<file path="config.mk">
export PLATFORM = ihp-sg13g2
export DESIGN_NAME = bh_loader
export DESIGN_NICKNAME = d
export VERILOG_FILES = /design/src/rtl/bh_pkg.sv /design/src/rtl/bh_char_decode.sv /design/src/rtl/bh_loader.sv
export SDC_FILE = /design/constraint.sdc
export NUM_CORES = 1
export LEC_CHECK = 0
export ABC_AREA = 1
export BUFFER_PORTS_ARGS = -buffer_cell sg13g2_buf_4
export CORE_ASPECT_RATIO = 1.1
export CORE_MARGIN = 20
export CORE_UTILIZATION = 57
export CTS_CLUSTER_DIAMETER = 200
export DETAILED_ROUTE_END_ITERATION = 10
export PLACE_DENSITY = 0.82
export SYNTH_ARGS = -nofsm -noshare
export SYNTH_HDL_FRONTEND = slang
export SYNTH_SLANG_ARGS = --single-unit
</file>
<file path="constraint.sdc">
create_clock -name i_clock -period 2.3 [get_ports i_clock]
set_input_delay 0.115 -clock i_clock [delete_from_list [all_inputs] [get_ports i_clock]]
set_output_delay 0.115 -clock i_clock [all_outputs]
set_load 0.05 [all_outputs]
</file>
<file path="src/rtl/bh_pkg.sv">
`default_nettype none
// ============================================================================
// Module      : bh_pkg
// Description : Shared opcode, error-code and width definitions for the
//               Brainfuck program loader.
// Revision    : 1.0
// ============================================================================
package bh_pkg;

    localparam int INSTR_W    = 3;
    localparam int PRG_AW_DEF = 8;
    localparam int STACK_AW   = 4;

    typedef logic [INSTR_W-1:0] opcode_t;

    localparam opcode_t OP_NOP   = 3'b000;
    localparam opcode_t OP_INC   = 3'b010;
    localparam opcode_t OP_DEC   = 3'b011;
    localparam opcode_t OP_RIGHT = 3'b100;
    localparam opcode_t OP_LEFT  = 3'b101;
    localparam opcode_t OP_OPEN  = 3'b110;
    localparam opcode_t OP_CLOSE = 3'b111;

    typedef logic [1:0] err_code_t;

    localparam err_code_t ERR_NONE      = 2'b00;
    localparam err_code_t ERR_OVERFLOW  = 2'b01;
    localparam err_code_t ERR_UNMATCHED = 2'b10;
    localparam err_code_t ERR_NESTING   = 2'b11;

    typedef struct packed {
        logic    is_cmd;
        opcode_t op;
    } decode_t;

endpackage
`default_nettype wire

</file>
<file path="src/rtl/bh_char_decode.sv">
`default_nettype none
// ============================================================================
// Module      : bh_char_decode
// Description : Maps an ASCII source byte to {is_cmd, opcode}.
// Revision    : 1.0
// ============================================================================
module bh_char_decode
    import bh_pkg::*;
(
    input  logic [7:0] ascii,
    output decode_t    dec
);

    always_comb begin
        dec = '{is_cmd: 1'b1, op: OP_NOP};
        case (ascii)
            8'h2B:   dec.op = OP_INC;
            8'h2D:   dec.op = OP_DEC;
            8'h3E:   dec.op = OP_RIGHT;
            8'h3C:   dec.op = OP_LEFT;
            8'h5B:   dec.op = OP_OPEN;
            8'h5D:   dec.op = OP_CLOSE;
            default: dec.is_cmd = 1'b0;
        endcase
    end

endmodule
`default_nettype wire

</file>
<file path="src/rtl/bh_loader.sv">
`default_nettype none
// ============================================================================
// Module      : bh_loader
// Description : Filters a Brainfuck source stream into program memory, checks
//               bracket balance, pads with NOPs and gates the core's run enable.
// Revision    : 1.0
// ============================================================================
module bh_loader
    import bh_pkg::*;
#(
    parameter int PRG_AW    = PRG_AW_DEF,
    parameter int MAX_DEPTH = 15
) (
    input  logic              i_clock,
    input  logic              i_reset_n,
    input  logic              i_start,
    input  logic              i_src_valid,
    input  logic [7:0]        i_src_data,
    input  logic              i_src_last,
    output logic              o_src_ready,
    output logic              o_prgmem_in,
    output logic [PRG_AW-1:0] o_prgmem_addr,
    output logic [2:0]        o_prgmem_data,
    output logic              o_cpu_run,
    output logic              o_done,
    output logic              o_error,
    output logic [1:0]        o_error_code,
    output logic [PRG_AW:0]   o_length
);

    localparam int DEPTH_W = $clog2(MAX_DEPTH + 1);

    localparam logic [2:0] S_IDLE  = 3'd0;
    localparam logic [2:0] S_LOAD  = 3'd1;
    localparam logic [2:0] S_FILL  = 3'd2;
    localparam logic [2:0] S_DONE  = 3'd3;
    localparam logic [2:0] S_ERROR = 3'd4;

    logic [2:0]         r_state, w_next;
    logic [PRG_AW:0]    r_count, w_count_next;
    logic [DEPTH_W-1:0] r_depth, w_depth_next;
    err_code_t          r_code, w_code_next;
    logic [PRG_AW-1:0]  r_fill;
    logic               r_src_ready;
    logic               r_wr_en;
    logic [PRG_AW-1:0]  r_wr_addr;
    opcode_t            r_wr_data;
    decode_t            w_dec;

    logic w_accept, w_cmd, w_full, w_err_ovf, w_err_close, w_err_open;
    logic w_write, w_restart;

    bh_char_decode u_dec (
        .ascii (i_src_data),
        .dec   (w_dec)
    );

    always_comb begin
        w_accept     = (r_state == S_LOAD) && i_src_valid && r_src_ready;
        w_cmd        = w_accept && w_dec.is_cmd;
        w_full       = r_count[PRG_AW];
        w_err_ovf    = w_cmd && w_full;
        w_err_close  = w_cmd && !w_full && (w_dec.op == OP_CLOSE) && (r_depth == '0);
        w_err_open   = w_cmd && !w_full && (w_dec.op == OP_OPEN)
                       && (r_depth == DEPTH_W'(MAX_DEPTH));
        w_write      = w_cmd && !w_err_ovf && !w_err_close && !w_err_open;
        w_count_next = r_count + {{PRG_AW{1'b0}}, w_write};
        w_depth_next = r_depth;
        if (w_write && (w_dec.op == OP_OPEN))
            w_depth_next = r_depth + 1'b1;
        else if (w_write && (w_dec.op == OP_CLOSE))
            w_depth_next = r_depth - 1'b1;
        w_restart    = i_start && ((r_state == S_IDLE) || (r_state == S_DONE)
                                   || (r_state == S_ERROR));
    end

    // State register; ready is registered from the next state so it drops
    // the cycle after an error or last-byte handshake.
    always_ff @(posedge i_clock) begin
        if (!i_reset_n) begin
            r_state     <= S_IDLE;
            r_src_ready <= 1'b0;
        end else begin
            r_state     <= w_next;
            r_src_ready <= (w_next == S_LOAD);
        end
    end

    always_comb begin
        w_next      = r_state;
        w_code_next = r_code;
        case (r_state)
            S_IDLE, S_DONE, S_ERROR: begin
                if (i_start) begin
                    w_next      = S_LOAD;
                    w_code_next = ERR_NONE;
                end
            end
            S_LOAD: begin
                if (w_err_ovf) begin
                    w_next      = S_ERROR;
                    w_code_next = ERR_OVERFLOW;
                end else if (w_err_close) begin
                    w_next      = S_ERROR;
                    w_code_next = ERR_UNMATCHED;
                end else if (w_err_open) begin
                    w_next      = S_ERROR;
                    w_code_next = ERR_NESTING;
                end else if (w_accept && i_src_last) begin
                    if (w_depth_next != '0) begin
                        w_next      = S_ERROR;
                        w_code_next = ERR_NESTING;
                    end else if (w_count_next[PRG_AW]) begin
                        w_next = S_DONE;
                    end else begin
                        w_next = S_FILL;
                    end
                end
            end
            S_FILL: begin
                if (r_fill == '1)
                    w_next = S_DONE;
            end
            default: w_next = S_IDLE;
        endcase
    end

    always_ff @(posedge i_clock) begin
        if (!i_reset_n) begin
            r_count   <= '0;
            r_depth   <= '0;
            r_code    <= ERR_NONE;
            r_fill    <= '0;
            r_wr_en   <= 1'b0;
            r_wr_addr <= '0;
            r_wr_data <= OP_NOP;
        end else begin
            r_code <= w_code_next;
            if (w_restart) begin
                r_count <= '0;
                r_depth <= '0;
            end else begin
                r_count <= w_count_next;
                r_depth <= w_depth_next;
            end
            if (w_accept && i_src_last)
                r_fill <= w_count_next[PRG_AW-1:0];
            else if (r_state == S_FILL)
                r_fill <= r_fill + 1'b1;
            r_wr_en <= 1'b0;
            if (w_write) begin
                r_wr_en   <= 1'b1;
                r_wr_addr <= r_count[PRG_AW-1:0];
                r_wr_data <= w_dec.op;
            end else if (r_state == S_FILL) begin
                r_wr_en   <= 1'b1;
                r_wr_addr <= r_fill;
                r_wr_data <= OP_NOP;
            end
        end
    end

    // Completion is withheld while the final write is still on the bus.
    always_comb begin
        o_src_ready   = r_src_ready;
        o_prgmem_in   = r_wr_en;
        o_prgmem_addr = r_wr_addr;
        o_prgmem_data = r_wr_data;
        o_done        = (r_state == S_DONE) && !r_wr_en;
        o_cpu_run     = (r_state == S_DONE) && !r_wr_en;
        o_error       = (r_state == S_ERROR);
        o_error_code  = r_code;
        o_length      = r_count;
    end

endmodule
`default_nettype wire

</file>
==> impl_metrics.json, run 1 <==
{
  "yosys_warnings": 1,
  "drive_above_1_share_pct": 17.6,
  "fanout_violations": 0,
  "dpl.hpwl_mm": 6.04,
  "setup_violations": 0,
  "drt_iter0_markers": 102,
  "rows": 22,
  "cts.htree.levels": 3,
  "die_h_um": 128,
  "criticalPathCategory": "reg -> reg",
  "p_int_w": 0.00109,
  "crit_slowest_cell": "dfrbpq_1",
  "ios": 40,
  "vias": 2024,
  "drtPass1Iterations": 4,
  "synth_cell_type_count": 26,
  "tns_ps": 0,
  "power_frac_clock_pct": 22.7,
  "setup_ws_ps": 242,
  "worstMarginPinSlew_ps": 366,
  "critPathMaxStageDelay_ps": 250,
  "well_tap_count": 0,
  "core_um2": 6630,
  "rsz0062_at_grt": "no",
  "post_drt_wl_per_cell_um": 20.1,
  "ys_ff_latch": 39,
  "status": "finished clean",
  "syn_to_final_growth_pct": 25.4,
  "cts_root_buf": "buf_4",
  "hold_class": "in -> reg",
  "synthCells": 282,
  "crit_required_ps": 2400,
  "portBuffers": 39,
  "startpoint_type": "flip-flop",
  "hold_buffers": 0,
  "slew-limit-headroom_pct": 85.4,
  "wl_mm": 7.51,
  "final_antenna_net_count": 0,
  "hold_violations": 0,
  "p_leak_nw": 127,
  "power_density_nw_per_um2": 257,
  "overflow": 0,
  "max_freq_mhz": 486,
  "timing.final.max_slew_violations": 0,
  "start_util_pct": 60.3,
  "clk-insertion-delay-late_ps": 220,
  "final_core_util_pct": 75.7,
  "die_area_um2": 15300,
  "finalCriticalPeriod_ps": 2060,
  "yosys-mux-area-fraction_pct": 0,
  "path_max_fanout": 7,
  "ir_drop_mv": 1.93,
  "syn_area_um2": 4000,
  "antenna_found_initial": 0,
  "synth-simple-area-share_pct": 28.6,
  "cts_buffer_depth": 2,
  "post-route-drc-count": 0,
  "path_common_cell": "nand2_2",
  "maxCapViolCount": 0,
  "syn_avg_cell_area_um2": 14.2,
  "preCtsSetupSlack_ps": 206,
  "power.switching_w": 0.000194,
  "clkSinkCount": 39,
  "gp_congestion": 0.483,
  "fin_skew_ps": 6.24,
  "antennaDiodeCount": 0,
  "synth_comb_area_leader": "simple AND/OR/NAND/NOR gates",
  "power_frac_comb_pct": 5.2,
  "die_x_um": 120,
  "arrival_ps": 2160,
  "tritoncts": "done",
  "synth_compound_area_share_pct": 11.9,
  "grt_pass1_wl_mm": 12.2,
  "worst_setup_path_end_kind": "flip-flop",
  "grt_max_degree": 9,
  "period_share_pct": 89.5,
  "sw_frac_of_total_pct": 15.1,
  "cts_made_buffers": 9,
  "nets": 388,
  "clkTransAtPathRegs_ps": 40,
  "ys_seq_area_share_pct": 47.8,
  "avgViaCountPerCell": 5.41,
  "p_seq_share_pct": 72.1,
  "track_usage_pct": 7.28,
  "grt_pass1_vias": 2028,
  "fill_cells": 316,
  "synth_xor_area_share_pct": 5.08,
  "worstPathCellList": "inv_4 -> nor3_2 -> nand3_1 -> inv_1 -> nand3_1 -> nor2_2 -> buf_2 -> o21ai_1 -> xnor2_1 -> nor2_1 -> nand2_1 -> nor3_2 -> nand2_2 -> nand2_2 -> nand2_2 -> nand2_2 -> nand2_2 -> nor2b_2"
}
[metal layers]
layer	wire [um]	track usage [%]
Metal5	0	0
Metal4	377	0.158
Metal3	3260	11.1
Metal2	3870	18.9
[cell usage in the layout, fill, tap and decap left out]
| cell type | netlist | layout |
|---|---|---|
| a21oi_1 | 28 | 28 |
| a221oi_1 | 7 | 7 |
| a22oi_1 | 2 | 2 |
| and2_1 | 2 | 2 |
| buf_1 | 6 | 10 |
| buf_2 | 0 | 1 |
| buf_4 | 1 | 49 |
| dfrbpq_1 | 39 | 39 |
| inv_1 | 33 | 34 |
| inv_2 | 1 | 1 |
| inv_4 | 1 | 1 |
| nand2_1 | 44 | 44 |
| nand2_2 | 7 | 7 |
| nand2b_1 | 3 | 3 |
| nand3_1 | 10 | 10 |
| nand3b_1 | 1 | 1 |
| nand4_1 | 3 | 3 |
| nor2_1 | 48 | 48 |
| nor2_2 | 2 | 2 |
| nor2b_1 | 5 | 5 |
| nor2b_2 | 1 | 1 |
| nor3_1 | 8 | 8 |
| nor3_2 | 4 | 4 |
| o21ai_1 | 11 | 11 |
| tiehi | 1 | 39 |
| xnor2_1 | 13 | 13 |
| xor2_1 | 1 | 1 |
[power groups by stage]
stage	Clock, W	Combinational [W]	Sequential (W)
6_report	0.000292	0.0000671	0.000928
5_1_grt	0.000335	0.0000744	0.000926
4_1_cts	0.000304	0.0000660	0.000927
3_5_place_dp	0	0.0000657	0.000939
3_3_place_gp	0	0.0000654	0.000939
2_1_floorplan	0	0.0000349	0.000944
[logic make-up (layout without fill, tap and decap cells)]
group / count (synthesis) / after routing
AO/OA/AOI/OAI: 48 / 48
XOR/XNOR: 14 / 14
buffers and inverters: 42 / 96
flip-flops: 39 / 39
other: 1 / 39
AND/OR/NAND/NOR: 138 / 138
[critical path, delay by kind of cell (launching register included)]
kind / cells / cell delay [ps]
flops: 1 / 250
xor+xnor: 1 / 130
buf+inv: 3 / 260
simple gates: 13 / 1200
compound gates: 1 / 90
[state kept, by name, summed over array words and instances, names as in the netlist]
| name | flops |
|---|---|
| o_error_code | 2 |
| o_length | 9 |
| o_prgmem_addr | 8 |
| o_prgmem_data | 3 |
| o_prgmem_in | 1 |
| o_src_ready | 1 |
| r_depth | 4 |
| r_fill | 8 |
| r_state | 3 |
[through the flow]
stage	hold slack, ps	total power (W)	instances	instance area [um2]
6_report	83.1	0.00129	374	5010
5_1_grt	65.0	0.00134	374	5010
4_1_cts	69.7	0.00130	373	5000
3_5_place_dp	295	0.00100	363	4860
3_3_place_gp	295	0.00100	363	4860
2_1_floorplan	263	0.000979	320	4270
[final timing paths]
kind                          end  cells past startpoint       startpoint  slack, ps
setup / recovery      o_src_ready                     18       r_state[0]        240
hold / removal         r_state[0]                      3        i_reset_n         80
setup reg to reg      o_src_ready                     18       r_state[0]        240
hold reg to reg   o_error_code[0]                      2  o_error_code[0]        300
[layout make-up]
type / instances / area [um2] / area share [%]
inverters: 35 / 198 / 3.94
repair buffers: 51 / 662 / 13.2
clock buffers: 9 / 131 / 2.61
clock inverters: 1 / 5.44 / 0.109
multi-input cells: 200 / 1820 / 36.4
flip-flops and latches: 39 / 1910 / 38.1
tie cells: 39 / 283 / 5.65
[cell usage after synthesis, drive strengths merged]
master | count | area [um2]
tiehi | 1 | 7.26
nand2b | 3 | 27.2
inv | 35 | 198
nand2 | 51 | 396
nor2b | 6 | 58.1
nand4 | 3 | 32.7
xnor2 | 13 | 189
dfrbpq | 39 | 1910
nor3 | 12 | 138
buf | 7 | 58.1
xor2 | 1 | 14.5
and2 | 2 | 18.1
nor2 | 50 | 370
o21ai | 11 | 99.8
a22oi | 2 | 21.7
nand3 | 10 | 90.7
a21oi | 28 | 254
nand3b | 1 | 12.7
a221oi | 7 | 102
[timing repair]
action | in CTS | in global routing
setup buffers | 0 | 1
resized for setup | 0 | 1
hold endpoints to repair | 0 | 0
setup endpoints to repair | 0 | 3
Power figures use the tool's default switching activity.
==> run 2: changes to the inputs <==
--- a/config.mk
+++ b/config.mk
@@ -12,6 +12,7 @@
 export CORE_UTILIZATION = 57
 export CTS_CLUSTER_DIAMETER = 200
 export DETAILED_ROUTE_END_ITERATION = 10
+export GPL_TIMING_DRIVEN = 0
 export PLACE_DENSITY = 0.82
 export SYNTH_ARGS = -nofsm -noshare
 export SYNTH_HDL_FRONTEND = slang
==> run 2 against run 1 <==
  * Combinational power rose by 3%
  * Core utilization up 0.90 points
  * Register-to-register slack got worse by 80 ps
  * Largest power group unchanged
  * Critical path type unchanged
  * Critical path depth did not move
  * Maximum frequency down 3.6%
==> impl_metrics.json, run 2 (synthesis gave the netlist of run 1 again) <==
{
  "drt_iter0_markers": 112,
  "post_drt_wl_per_cell_um": 21.3,
  "nets": 396,
  "finalCriticalPeriod_ps": 2130,
  "worst_setup_path_end_kind": "flip-flop",
  "wl_metal3_mm": 3.52,
  "vias": 2109,
  "arrival_ps": 2240,
  "die_x_um": 120,
  "portBuffers": 38,
  "maxCapViolCount": 0,
  "worstPathCellList": "inv_4 -> nor3_2 -> nand3_1 -> inv_1 -> nand3_1 -> buf_1 -> nor3_2 -> nand4_1 -> buf_4 -> nor3_2 -> nand3_1 -> nand2_1 -> nand2_2 -> nand2_2 -> nand2_2 -> nand2_2 -> nand2_2 -> nor2b_2",
  "tritoncts": "done",
  "fin_skew_ps": 4.96,
  "slew-limit-headroom_pct": 84.6,
  "post-route-drc-count": 0,
  "ir_drop_mv": 1.50,
  "crit_buf_inv": 4,
  "hold_buffers": 0,
  "antenna_found_initial": 0,
  "power_density_nw_per_um2": 256,
  "dp_cells": 366,
  "worstMarginPinSlew_ps": 386,
  "top_layer_used": "Metal4",
  "crit_required_ps": 2410,
  "start_util_pct": 60.3,
  "setup_violations": 0,
  "cts_buffer_depth": 2,
  "fill_cells": 321,
  "criticalPathCategory": "reg -> reg",
  "avgViaCountPerCell": 5.52,
  "final_common_cell": "buf_4",
  "r2r-start": "r_state[0]",
  "drive_above_1_share_pct": 17.5,
  "die_h_um": 128,
  "core_um2": 6630,
  "status": "finished clean",
  "period_share_pct": 92.8,
  "largest_reg_flops": 9,
  "grt_pass1_vias": 2099,
  "holdPathStages": 3,
  "final_antenna_net_count": 0,
  "min_from": "i_reset_n",
  "clkTransAtPathRegs_ps": 40,
  "clkSinkCount": 39,
  "startpoint_type": "flip-flop",
  "wl_mm": 8.12,
  "die_area_um2": 15300,
  "path_max_fanout": 6,
  "fanout_violations": 0,
  "cts.htree.levels": 3,
  "dpl.hpwl_mm": 6.44,
  "ios": 40,
  "metal4WireLength_um": 405,
  "instances_no_fill": 382,
  "well_tap_count": 0,
  "final_core_util_pct": 76.6,
  "clk-insertion-delay-late_ps": 220,
  "r2r_slack_ps": 170,
  "tns_ps": 0,
  "overflow": 0,
  "grt_pass1_wl_mm": 12.9,
  "max_freq_mhz": 469,
  "drtPass1Iterations": 4,
  "multi_input_area_um2": 1820,
  "hold_violations": 0,
  "cts_made_buffers": 9,
  "gp_congestion": 0.483,
  "p_leak_nw": 121,
  "hold_class": "in -> reg",
  "grt_max_degree": 9,
  "cp_top_family": "simple AND/OR/NAND/NOR gates",
  "path_common_cell": "nand2_2",
  "crit_slowest_cell": "dfrbpq_2",
  "timing.rr.end": "o_src_ready",
  "final_cell_mix": "49 x buf_4, 48 x nor2_1, 44 x nand2_1",
  "track_usage_pct": 7.74,
  "seq_area_um2": 1910,
  "rsz0062_at_grt": "no",
  "antennaDiodeCount": 0,
  "hold_ws_ps": 85.8,
  "cts_root_buf": "buf_4",
  "whs_endpoint": "r_state[0]",
  "wl_metal2_mm": 4.20,
  "rows": 22,
  "critPathMaxStageDelay_ps": 230,
  "syn_to_final_growth_pct": 26.9,
  "timing.final.max_slew_violations": 0,
  "ff2ff_path_depth": 18
}
-- run 2: changes by cell type in the layout (fill, tap and decap cells not counted), sizes merged --
cell / previous run / this run
buf: 60 / 68
-- run 2: how the worst max path moves through the flow --
stage	slack [ps]	depth (start not counted)	startpoint	endpoint
after floorplan	500	16	r_state[0]	o_src_ready
final	170	18	r_state[0]	o_src_ready
after CTS	50	16	r_state[0]	o_src_ready
after detailed placement	70	16	r_state[0]	o_src_ready
after global routing	30	18	r_state[0]	o_src_ready
after global placement	90	16	r_state[0]	o_src_ready
-- run 2: final cells by class --
class,instances,share of cell area (%)
Timing Repair Buffer,52,13.1
Tie cell,39,5.58
Inverter,35,3.90
Clock inverter,1,0.107
Buffer,7,1.14
Multi-Input combinational cell,200,35.9
Clock buffer,9,2.58
Sequential cell,39,37.7
-- run 2: tightest hold or removal path, cell delays in order --
cell	delay, ps
buf_4	90
nand2_2	50
inv_1	30
-- run 2: stage by stage --
step                      instance area, um2  power [W]  setup slack, ps
after detailed placement                4880    0.00101             68.7
after global placement                  4820    0.00100             86.8
final                                   5070    0.00130              166
after global routing                    5070    0.00134             29.4
after floorplan                         4270   0.000979              499
after CTS                               5020    0.00130             47.2
-- run 2: what timing repair did --
item,CTS,global route
endpoints found under the setup margin,0,4
resized for setup,0,2
setup buffers,0,6
-- run 2: report_power, final --
part,switching (W),internal (W),total (W)
Sequential,0.00000361,0.000924,0.000928
Clock,0.000156,0.000145,0.000301
Combinational,0.0000440,0.0000250,0.0000691
-- run 2: per-layer routing --
metal	vias to the layer above	track usage [%]
Metal1	1104	-
Metal2	944	19.9
Metal3	61	12.1
Metal4	0	0
Metal5	-	0
